<file path="src/rtl/gf2m8_pkg.sv">
// Shared GF(2^8) definitions for the RS decoder: field polynomial, element type
// and the reference product used by KES, Chien and Forney datapaths.
package gf2m8_pkg;

    typedef logic [7:0] gf8_t;

    // Low byte of the field polynomial; x^8 is implied (0x11D).
    localparam gf8_t GF_POLY = 8'h1D;

    // Carry-less multiply followed by top-down reduction. XOR/AND only, so
    // constant operands fold cleanly and no X can be manufactured internally.
    function automatic gf8_t gf8_mul(gf8_t a, gf8_t b, gf8_t poly = GF_POLY);
        logic [14:0] p;
        p = '0;
        for (int i = 0; i < 8; i++) begin
            if (a[i]) begin
                p = p ^ (15'(b) << i);
            end
        end
        for (int k = 14; k >= 8; k--) begin
            if (p[k]) begin
                p = p ^ (15'({1'b1, poly}) << (k - 8));
            end
        end
        return p[7:0];
    endfunction

endpackage

</file>
<file path="src/rtl/gf2m8_mul_gated_if.sv">
// Operand/result bundle of the gated GF(2^8) multiplier.
interface gf2m8_mul_gated_if;
    import gf2m8_pkg::*;

    logic ena;
    gf8_t x;
    gf8_t y;
    gf8_t z;
    gf8_t z_q;

    modport master (output ena, output x, output y, input z, input z_q);
    modport slave  (input ena, input x, input y, output z, output z_q);

endinterface

</file>
<file path="src/rtl/gf2m8_cg_cell.sv">
// Latch + AND clock gate; swappable for a library ICG cell at synthesis.
module gf2m8_cg_cell (
    input  logic clk,
    input  logic rstn,
    input  logic ena,
    output logic gclk
);

    logic en_l;

    // Transparent only while clk is low, so enable edges during the high
    // phase cannot reach the AND gate and cannot produce runt pulses.
    always_latch begin
        if (!rstn) begin
            en_l = 1'b0;
        end else if (!clk) begin
            en_l = ena;
        end
    end

    assign gclk = clk & en_l;

endmodule

</file>
<file path="src/rtl/gf2m8_mul_gated.sv">
// GF(2^8) combinational multiplier with its product registered on a gated clock.
module gf2m8_mul_gated
    import gf2m8_pkg::*;
#(
    parameter gf8_t POLY = GF_POLY
) (
    input  logic               clk,
    input  logic               rstn,
    output logic               gclk,
    gf2m8_mul_gated_if.slave   bus
);

    gf8_t z_next;
    gf8_t z_q_reg;

    assign z_next = gf8_mul(bus.x, bus.y, POLY);
    assign bus.z  = z_next;

    gf2m8_cg_cell u_cg (
        .clk  (clk),
        .rstn (rstn),
        .ena  (bus.ena),
        .gclk (gclk)
    );

    // Holds while the clock is gated off; reset clears it independently of gclk.
    always_ff @(posedge gclk or negedge rstn) begin
        if (!rstn) begin
            z_q_reg <= 8'h00;
        end else begin
            z_q_reg <= z_next;
        end
    end

    assign bus.z_q = z_q_reg;

endmodule

</file>
<file path="src/flat_wrapper.sv">
// flat-port wrapper written by rule: the top's interface ports become plain ports
module gf2m8_mul_gated_flat import gf2m8_pkg::*;
#(
    parameter gf8_t POLY = GF_POLY
)
  (clk, rstn, gclk, bus_ena, bus_x, bus_y, bus_z, bus_z_q);
  gf2m8_mul_gated_if bus_i ();
  input  logic clk;
  input  logic rstn;
  output logic gclk;
  input wire logic [$bits(bus_i.ena)-1:0] bus_ena;
  input wire logic [$bits(bus_i.x)-1:0] bus_x;
  input wire logic [$bits(bus_i.y)-1:0] bus_y;
  output wire logic [$bits(bus_i.z)-1:0] bus_z;
  output wire logic [$bits(bus_i.z_q)-1:0] bus_z_q;
  assign bus_i.ena = bus_ena;
  assign bus_i.x = bus_x;
  assign bus_i.y = bus_y;
  assign bus_z = bus_i.z;
  assign bus_z_q = bus_i.z_q;
  gf2m8_mul_gated #(.POLY(POLY)) u_core (.clk(clk), .rstn(rstn), .gclk(gclk), .bus(bus_i));
endmodule
</file>
<file path="config.mk">
export PLATFORM = asap7
export DESIGN_NAME = gf2m8_mul_gated_flat
export DESIGN_NICKNAME = d
export VERILOG_FILES = /design/src/rtl/gf2m8_pkg.sv /design/src/rtl/gf2m8_mul_gated_if.sv /design/src/rtl/gf2m8_cg_cell.sv /design/src/rtl/gf2m8_mul_gated.sv /design/src/flat_wrapper.sv
export SDC_FILE = /design/constraint.sdc
export NUM_CORES = 1
export LEC_CHECK = 0
export BUFFER_PORTS_ARGS = -buffer_cell BUFx2_ASAP7_75t_R
export CORE_MARGIN = 2
export CORE_UTILIZATION = 44
export CORNER = BC
export CTS_CLUSTER_SIZE = 24
export DETAILED_ROUTE_END_ITERATION = 8
export GPL_ROUTABILITY_DRIVEN = 0
export MAX_ROUTING_LAYER = M5
export PLACE_DENSITY = 0.67
export SETUP_SLACK_MARGIN = 5.0
export SYNTH_ARGS = -nofsm -noshare
export SYNTH_HDL_FRONTEND = slang
export SYNTH_HIERARCHICAL = 1
export SYNTH_MINIMUM_KEEP_SIZE = 0
export SYNTH_SLANG_ARGS = --single-unit
</file>
<file path="constraint.sdc">
# times in ps, capacitances in fF
create_clock -name vclk -period 400
set_input_delay 0 -clock vclk [all_inputs]
set_output_delay 0 -clock vclk [all_outputs]
set_load 1 [all_outputs]
</file>
Word-level counts from Yosys, hierarchy flattened

Index checks and enable logic that the tools add are counted.

Mux-type cells: 19
Shift-type cells: 0
Bitwise logic cells: 15
Reductions and logical operators: 0
Multiply operators: 0
Divide/modulo/power cells: 0
$lt $le $gt $ge: 0
Add/subtract/negate cells: 0
Eq/ne operators: 0

Operator list:

| kind                                    | number |
|---|---|
| 15-bit 2-to-1 mux                       | 7 |
| 4-bit inverter                          | 7 |
| 8-bit 2-to-1 mux                        | 2 |
| 15-bit by 10-bit XOR with 15-bit output | 1 |
| 15-bit by 11-bit XOR with 15-bit output | 1 |
| 15-bit by 12-bit XOR with 15-bit output | 1 |
| 15-bit by 13-bit XOR with 15-bit output | 1 |
| 15-bit by 14-bit XOR with 15-bit output | 1 |
| 15-bit XOR                              | 1 |
| 15-bit by 9-bit XOR with 15-bit output  | 1 |
| 11-bit 2-to-1 mux                       | 1 |
| 10-bit 2-to-1 mux                       | 1 |
| 9-bit 2-to-1 mux                        | 1 |
| 7-bit 2-to-1 mux                        | 1 |
| 6-bit 2-to-1 mux                        | 1 |
| 5-bit 2-to-1 mux                        | 1 |
| 1-bit 2-to-1 mux                        | 4 |
| 1-bit AND                               | 1 |

Word-level logic and storage cells: 36
Bits in registers: 8
Memories: 0
Memory bits (read-only): 0
Memory bits (writable): 0
Bits in latches: 1
Input port bits: 19

Longest topological paths before layout

Gate-level depths: netlist (run 1).

Depth in word-level cells: 29
Gate-level depth with buffers: 8
Gate-level depth less buffers: 7

Cells and area by module

Netlist (run 1), hierarchy kept.

By module, submodules not included:

| module          | sequential area each (um^2) | area each (um^2) | cells an instance | instances |
|---|---|---|---|---|
| gf2m8_mul_gated | 3.033                       | 22.934           | 169               | 1 |
| gf2m8_cg_cell   | 0.000                       | 0.598            | 4                 | 1 |

==> run summary, run 1 <==
## Logic synthesis
* **post-synth design cell area** 23.5 um2
* **flip-flop and latch count after synthesis** 9
* **synthesized netlist cell count** 173
* **post-synth cell types** 17
* **average footprint of a synthesized cell** 0.136 um2
* **Yosys Warn Count** 34

## STA
* **maximum operating frequency** 5150 MHz
* **Setup Viol. Count Final** 0
* **worst slew pin tran** 38.0 ps
* **post-route minimum period** 194 ps
* **Hold Fails Final Rpt** 0
* **count of endpoints without a timing constraint** 17
* **RSZ-0062 raised after global routing** false
* **ratio of final minimum period to clock period** 48.6%
* **max-slew violation total from the final report** 0
* **worst slew slack as a fraction of its limit** 88.1%
* **count of unclocked register or latch pins** 9
* **total negative slack for setup checks** 0 ps

## Setup path
* **crit path max-delay cell type** XNOR2x2
* **biggest fanout along the worst timing path** 12
* **Most Frequent Cell on Critical Path** XNOR2x1
* **Critical Path, Cell by Cell** BUFx2 -> AND2x2 -> XNOR2x1 -> XNOR2x2 -> XNOR2x1 -> XNOR2x1 -> XNOR2x1 -> XNOR2x1 -> BUFx2
* **data arrival time of the critical path** 194 ps
* **category of the worst setup path capture point** output port
* **Max stage delay on crit path** 25 ps
* **worst setup path category** input port to output port
* **kind of launch point of the worst setup path** input port
* **critical path data required time** 400 ps

## Power
* **Total Power** 260 uW
* **maximum VDD drop** 1.51 mV
* **leak pwr** 0.0208 uW
* **power density normalized to cell area** 9640 mW/mm2

## Global route
* **largest net degree at the start of global routing** 13
* **via count of the first global-routing pass** 1331
* **total routing resource utilization after global routing** 4.81%
* **global-route wire length before repair** 621 um
* **Overflow after GRT** 0

## Finish
* **final core utilization** 53.0%
* **fraction of final layout cells with drive strength greater than 1** 64.7%
* **final antenna diode count** 0
* **area grow syn2layout** 14.5%
* **fin nets** 228
* **max FFs per register** 8
* **post-route standard cell area excluding fillers** 26.9 um2

## Floorplanning
* **Die ar.** 128 um2
* **die width** 11.3 um
* **top-level I/O count** 36
* **Core Rows** 26
* **effective utilization at floorplan** 46.3%
* **core region area** 50.8 um2
* **die outline height** 11.3 um

## Status
* **status** finished clean

## Placed design
* **Post-DP HPWL** 345 um
* **I/O Buffers** 36
* **dpl cell area** 26.9 um2

## Clocking
* **number of resized instances in the post-cts repair step** 0
* **Setup Fix Bufs, Post-CTS** 0
* **number of buffers inserted by hold repair at cts** 0

## Hold path
* **type of the most critical hold path** input port to output port

## Detailed routing
* **number of nets with antenna violations after detailed routing** 0
* **routed length per placed instance** 1.49 um
* **number of remaining DRC errors** 0
* **Total Routed Length** 385 um
* **DR vias/cell** 4.82
* **detailed-router iteration count before antenna repair** 2
* **via total after detailed routing** 1248
* **DRC marker count from the first detailed-route iteration** 11

## Flow run
* **Max-cap violations** 0

[critical path: cells and delay by family]
| family | cells | cell delay, ps |
|---|---|---|
| and+or+nand+nor | 1 | 24 |
| buffers and inverters | 2 | 40 |
| xor gates and xnor gates | 6 | 128 |
[cells by family (layout without fill, tap and decap cells)]
| family | count (synthesis) | after routing | synth area share [%] |
|---|---|---|---|
| other | 1 | 8 | 0.186 |
| latches | 1 | 1 | 0.929 |
| AND/OR/NAND/NOR | 69 | 69 | 27.1 |
| XOR/XNOR | 73 | 73 | 51.5 |
| flip-flops | 8 | 8 | 12.9 |
| AO/OA/AOI/OAI | 2 | 2 | 1.05 |
| buffers and inverters | 19 | 46 | 6.26 |
[cell usage after synthesis]
library cell   n  area [um2]
INVx1         10       0.437
XNOR2x2       42        6.74
TIEHIx1        1      0.0437
DFFASRHQNx1    8        3.03
BUFx4f         1       0.117
OA21x2         1       0.102
NAND2x1       15        1.31
DHLx1          1       0.219
XOR2x2         2       0.321
NOR2x1         1      0.0875
XNOR2x1       29        5.07
AND2x4         6       0.875
AND2x2        47        4.11
AO221x1        1       0.146
BUFx3          3       0.262
BUFx2          1      0.0729
BUFx6f         4       0.583
[routing by layer]
metal / vias to the layer above / wire length, um / track usage (%)
M3: 60 / 159 / 7.16
M1: 525 / - / -
M4: 9 / 33 / 0.861
M2: 654 / 180 / 9.26
M7: - / 0 / -
M5: 0 / 12 / 0.557
M6: 0 / 0 / -
[power by group]
part | switching [uW] | leakage, uW | total, uW | internal (uW)
Clock | 0 | 0 | 0 | 0
Sequential | 0.205 | 0.00108 | 13.7 | 13.4
Combinational | 98.4 | 0.0197 | 246 | 148
[cells in the final DEF (no fill, tap or decap)]
cell and n:
INVx1 10, TIEHIx1 8, AO221x1 1, NAND2x1 15
DHLx1 1, XNOR2x2 42, XOR2x2 2, XNOR2x1 29
OA21x2 1, BUFx2 36, DFFASRHQNx1 8, AND2x2 47
NOR2x1 1, AND2x4 6
[final timing paths]
check	startpoint	to	slack [ps]	depth (start not counted)
hold / removal	clk	gclk	43	3
setup / recovery	bus_y[7]	bus_z[4]	206	9
[stage by stage]
stage | setup slack, ps | cells | hold WS [ps]
after floorplan | 243 | 180 | 13.5
after global placement | 207 | 259 | 43.4
after detailed placement | 205 | 259 | 43.4
after CTS | 205 | 259 | 43.3
after global routing | 200 | 259 | 44.5
final | 206 | 259 | 42.7
[area by class of cell]
cell class                 instances  area [um2]
sequential                         9        3.25
tap                               52        1.52
tie                                8       0.350
multi-input combinational        144        18.8
inverter                          10       0.437
timing repair buffer              36        2.62
fill                             294        23.9
Power figures use the tool's default switching activity.
==> run 2, diff against run 1 <==
--- a/config.mk
+++ b/config.mk
@@ -13,7 +13,7 @@
 export DETAILED_ROUTE_END_ITERATION = 8
 export GPL_ROUTABILITY_DRIVEN = 0
 export MAX_ROUTING_LAYER = M5
-export PLACE_DENSITY = 0.67
+export PLACE_DENSITY = 0.7
 export SETUP_SLACK_MARGIN = 5.0
 export SYNTH_ARGS = -nofsm -noshare
 export SYNTH_HDL_FRONTEND = slang
==> constraint.sdc (replaced) <==
# times in ps, capacitances in fF
create_clock -name vclk -period 160
set_input_delay 0 -clock vclk [all_inputs]
set_output_delay 0 -clock vclk [all_outputs]
set_load 1 [all_outputs]
==> run 2 against run 1 <==
The flow now finishes with violations (negative setup slack). Largest cell class unchanged. Worst hold slack better by 1.6 ps. Via count up 17%. Core utilization up 17 points. Sequential power up 150%. Sequential share of layout area down 2.9 points. Worst setup slack worse by 210 ps. First-iteration DRC count down 55%. Design area up 31%. Largest power group unchanged. Critical path depth unchanged.
==> run summary, run 2 (synthesis gave the netlist of run 1 again) <==
## Status
* **status** complete, but fails checks
* **violations in the final reports** negative setup slack

## Setup path
* **category of the worst setup path capture point** output port
* **family with the most delay on the worst path** XOR/XNOR gates
* **Max stage delay on crit path** 26 ps
* **end of the critical path** bus_z[4]
* **Critical Path, Cell by Cell** BUFx12f -> AND2x4 -> XNOR2x2 -> XNOR2x1 -> XNOR2x1 -> XNOR2x1 -> XNOR2x1 -> XNOR2x1 -> BUFx3
* **critical path data required time** 160 ps
* **biggest fanout along the worst timing path** 8
* **Most Frequent Cell on Critical Path** XNOR2x1
* **data arrival time of the critical path** 168 ps
* **kind of launch point of the worst setup path** input port
* **worst setup path category** input port to output port
* **Crit. path cell count** 9
* **worst setup path start** bus_x[5]
* **crit path max-delay cell type** XNOR2x2
* **buffers plus inverters on the worst setup path** 2

## Detailed routing
* **DRC marker count from the first detailed-route iteration** 5
* **number of remaining DRC errors** 0
* **DR vias/cell** 4.83
* **detailed-router iteration count before antenna repair** 2
* **number of nets with antenna violations after detailed routing** 0
* **Total Routed Length** 442 um
* **routed length per placed instance** 1.47 um
* **via total after detailed routing** 1454

## Hold path
* **type of the most critical hold path** input port to output port
* **startpoint of the tightest hold check path** clk

## STA
* **worst slew slack as a fraction of its limit** 89.9%
* **RSZ-0062 raised after global routing** true
* **post-route minimum period** 168 ps
* **worst slew pin tran** 32.4 ps
* **count of endpoints without a timing constraint** 17
* **Setup Viol. Count Final** 8
* **max-slew violation total from the final report** 0
* **smallest hold slack** 44.3 ps
* **count of unclocked register or latch pins** 9
* **ratio of final minimum period to clock period** 105%
* **Hold Fails Final Rpt** 0
* **maximum operating frequency** 5950 MHz
* **final worst setup slack** -8.01 ps

## Placed design
* **I/O Buffers** 36
* **dpl cell area** 30.2 um2
* **Post-DP HPWL** 368 um
* **Placed Cells** 291

## Finish
* **most frequent standard cell in the layout excluding fill and tap cells** XNOR2x2
* **commonest cells after routing, fill and taps aside** 42 x XNOR2x2, 37 x BUFx3, 31 x AND2x4, 29 x XNOR2x1, 22 x AND2x2
* **filler-free cell count of the finished design** 301
* **final antenna diode count** 0
* **max FFs per register** 8
* **fraction of final layout cells with drive strength greater than 1** 71.9%
* **post-route standard cell area excluding fillers** 35.4 um2
* **area grow syn2layout** 50.4%
* **fin nets** 270

## Global route
* **largest net degree at the start of global routing** 11
* **Overflow after GRT** 0
* **global-route wire length before repair** 744 um
* **via count of the first global-routing pass** 1530
* **total routing resource utilization after global routing** 5.69%

## Floorplanning
* **top-level I/O count** 36
* **die width** 11.3 um
* **Die ar.** 128 um2
* **Core Rows** 26
* **die outline height** 11.3 um
* **effective utilization at floorplan** 46.3%
* **core region area** 50.8 um2

## Power
* **power density normalized to cell area** 22400 mW/mm2
* **Total Power** 794 uW
* **switching power total** 273 uW
* **clock network fraction of design power** 0%
* **Int Pwr** 521 uW
* **fraction of power spent switching nets** 34.3%
* **maximum VDD drop** 4.82 mV
* **relative contribution of sequential cells to total power** 4.3%
* **leak pwr** 0.0296 uW
* **Combinational Power Share** 95.7%

## Flow run
* **Max-cap violations** 0

## Clocking
* **number of buffers inserted by hold repair at cts** 0

run 2: changes by cell type in the layout (fill, tap and decap cells not counted), moves of 10 or more:
cell / delta
BUFx3: +37
AND2x2: -25
AND2x4: +25
BUFx2: -24
BUFx6f: +18
BUFx12f: +10
run 2: worst min-delay path by stage:
stage | end | slack (ps) | depth (start not counted)
after CTS | gclk | 44 | 3
after global routing | gclk | 46 | 3
after floorplan | gclk | 13 | 1
final | gclk | 44 | 3
after detailed placement | gclk | 44 | 3
after global placement | gclk | 44 | 3
run 2: area by class of cell:
type / count / area (um2)
fillers: 244 / 15.4
tie cells: 8 / 0.350
multi-input cells: 144 / 20.3
repair buffers: 78 / 9.48
flip-flops and latches: 9 / 3.25
well taps: 52 / 1.52
inverters: 10 / 0.452
run 2: timing repair:
action                     4_1_cts  5_1_grt
resized for setup               96        6
setup buffers                    6        2
cloned                           2        0
setup endpoints to repair        8        8
pin swaps                       55       29
run 2: power groups by stage:
| stage | combinational, uW | clock, uW | sequential, uW |
|---|---|---|---|
| final | 760 | 0 | 34.1 |
| after global routing | 792 | 0 | 34.1 |
| after CTS | 766 | 0 | 34.1 |
| after detailed placement | 686 | 0 | 34.2 |
| after global placement | 680 | 0 | 34.1 |
| after floorplan | 495 | 0 | 34.1 |
run 2: metal layers:
metal,global-route usage (%),wire length (um),vias up,share of wire (%)
M1,-,-,604,-
M7,-,0,-,0
M6,-,0,0,0
M2,9.86,179,784,40
M3,9.43,213,58,48
M5,0.492,12,0,2.7
M4,1.15,37,8,8.4
run 2: metrics by stage:
step	TNS [ps]	utilization [%]	worst slack [ps]
5_1_grt	-71.6	69.7	-13.7
3_3_place_gp	-174	59.5	-25.7
6_report	-36.1	69.7	-8.01
3_5_place_dp	-182	59.5	-26.6
4_1_cts	-34.5	68.7	-7.65
2_1_floorplan	0	-	5.18
==> run 3, diff against run 2 <==
--- a/config.mk
+++ b/config.mk
@@ -20,3 +20,4 @@
 export SYNTH_HIERARCHICAL = 1
 export SYNTH_MINIMUM_KEEP_SIZE = 0
 export SYNTH_SLANG_ARGS = --single-unit
+export TNS_END_PERCENT = 1
==> run 3 against run 2 <==
The flow still finishes with violations (negative setup slack). Critical path depth is the same. Sequential share of layout area grew 0.42 points. Worst setup slack lost 1.7 ps. Design area shrank 4.3%. Flip-flop and latch count is the same. Die area is the same. Final cell count shrank 1.7%. Core utilization shrank 3.0 points. Maximum frequency shrank 1.0%. First-iteration DRC count grew 40%. Routed wire length grew 0.68%. Largest cell class unchanged. Highest routed layer unchanged.
==> run summary, run 3 (synthesis gave the netlist of run 1 again) <==
## Placed design
* **Placed Cells** 291
* **Post-DP HPWL** 368 um
* **I/O Buffers** 36

## Detailed routing
* **routed length per placed instance** 1.50 um
* **number of remaining DRC errors** 0
* **Total Routed Length** 445 um
* **via total after detailed routing** 1447
* **detailed-router iteration count before antenna repair** 2
* **routed length on M2** 181 um
* **wire length on M3** 210 um
* **number of nets with antenna violations after detailed routing** 0
* **DR vias/cell** 4.89
* **Routed M4 length** 37 um
* **DRC marker count from the first detailed-route iteration** 7

## Finish
* **fraction of final layout cells with drive strength greater than 1** 71.3%
* **final antenna diode count** 0
* **fin nets** 265
* **most frequent standard cell in the layout excluding fill and tap cells** XNOR2x2
* **max FFs per register** 8
* **area grow syn2layout** 43.9%
* **filler-free cell count of the finished design** 296
* **commonest cells after routing, fill and taps aside** 42 x XNOR2x2, 33 x BUFx3, 30 x AND2x2, 29 x XNOR2x1, 23 x AND2x4
* **final core utilization** 66.6%

## Setup path
* **Max stage delay on crit path** 24 ps
* **worst setup path start** bus_x[5]
* **Critical Path, Cell by Cell** BUFx12f -> AND2x4 -> XNOR2x2 -> XNOR2x1 -> XNOR2x1 -> XNOR2x1 -> XNOR2x1 -> XNOR2x1 -> BUFx3
* **kind of launch point of the worst setup path** input port
* **crit path max-delay cell type** XNOR2x1
* **critical path data required time** 160 ps
* **category of the worst setup path capture point** output port
* **biggest fanout along the worst timing path** 8
* **Most Frequent Cell on Critical Path** XNOR2x1
* **data arrival time of the critical path** 170 ps
* **worst setup path category** input port to output port

## Power
* **Total Power** 776 uW
* **power density normalized to cell area** 22900 mW/mm2
* **leak pwr** 0.0278 uW
* **maximum VDD drop** 4.75 mV

## Status
* **status** complete, but fails checks
* **violations in the final reports** negative setup slack

## STA
* **Setup Viol. Count Final** 8
* **maximum operating frequency** 5890 MHz
* **ratio of final minimum period to clock period** 106%
* **count of unclocked register or latch pins** 9
* **worst slew pin tran** 32.4 ps
* **count of endpoints without a timing constraint** 17
* **RSZ-0062 raised after global routing** true
* **worst slew slack as a fraction of its limit** 89.9%
* **Hold Fails Final Rpt** 0
* **max-slew violation total from the final report** 0
* **final worst setup slack** -9.75 ps
* **post-route minimum period** 170 ps

## Global route
* **total routing resource utilization after global routing** 5.40%
* **via count of the first global-routing pass** 1473
* **largest net degree at the start of global routing** 12
* **global-route wire length before repair** 700 um
* **Overflow after GRT** 0

## Floorplanning
* **core region area** 50.8 um2
* **Core Rows** 26
* **effective utilization at floorplan** 46.3%
* **die width** 11.3 um
* **top-level I/O count** 36
* **Die ar.** 128 um2
* **die outline height** 11.3 um

## Hold path
* **startpoint of the tightest hold check path** clk
* **type of the most critical hold path** input port to output port

## Flow run
* **Max-cap violations** 0

## run 3: timing repair
| action | 4_1_cts | 5_1_grt |
|---|---|---|
| setup endpoints to repair | 8 | 8 |
| resized for setup | 74 | 3 |
| hold buffers | 0 | 0 |
| cloned | 1 | 1 |
| pin swaps | 39 | 7 |
| setup buffers | 3 | 0 |
## run 3: layer usage
layer | vias up | track usage [%] | part of all wire [%]
M7 | - | - | 0
M6 | 0 | - | 0
M5 | 0 | 0.787 | 3.6
M4 | 8 | 1.21 | 8.3
M3 | 54 | 8.84 | 47
M2 | 787 | 9.10 | 41
M1 | 598 | - | -
## run 3: through the flow
| step | TNS [ps] | instance area, um2 | hold WS, ps | setup WS (ps) |
|---|---|---|---|---|
| after global routing | -83.1 | 33.9 | 45.6 | -13.9 |
| final | -49.0 | 33.9 | 44.4 | -9.75 |
| after floorplan | 0 | 24.3 | 13.5 | 5.18 |
| after CTS | -43.3 | 33.7 | 44.3 | -7.65 |
| after detailed placement | -182 | 30.2 | 44.1 | -26.6 |
| after global placement | -174 | 30.2 | 43.8 | -25.7 |
## run 3: worst paths after layout
kind	to	cells past startpoint
worst max-delay path	bus_z[4]	9
worst min-delay path	gclk	3
## run 3: worst max-delay path, delay by kind of cell
kind,cells,cell delay [ps]
xor+xnor,6,124
buf+inv,2,27
simple gates,1,15
## run 3: cell type report
| class | count | area, um2 |
|---|---|---|
| tap | 52 | 1.52 |
| tie | 8 | 0.350 |
| fill | 246 | 16.9 |
| timing repair buffer | 73 | 8.37 |
| sequential | 9 | 3.25 |
| multi-input combinational | 144 | 19.9 |
| inverter | 10 | 0.437 |
## run 3: power by group
group,switching [uW],internal [uW]
Combinational,270,472
Sequential,0.516,33.6
Clock,0,0
Total,270,506
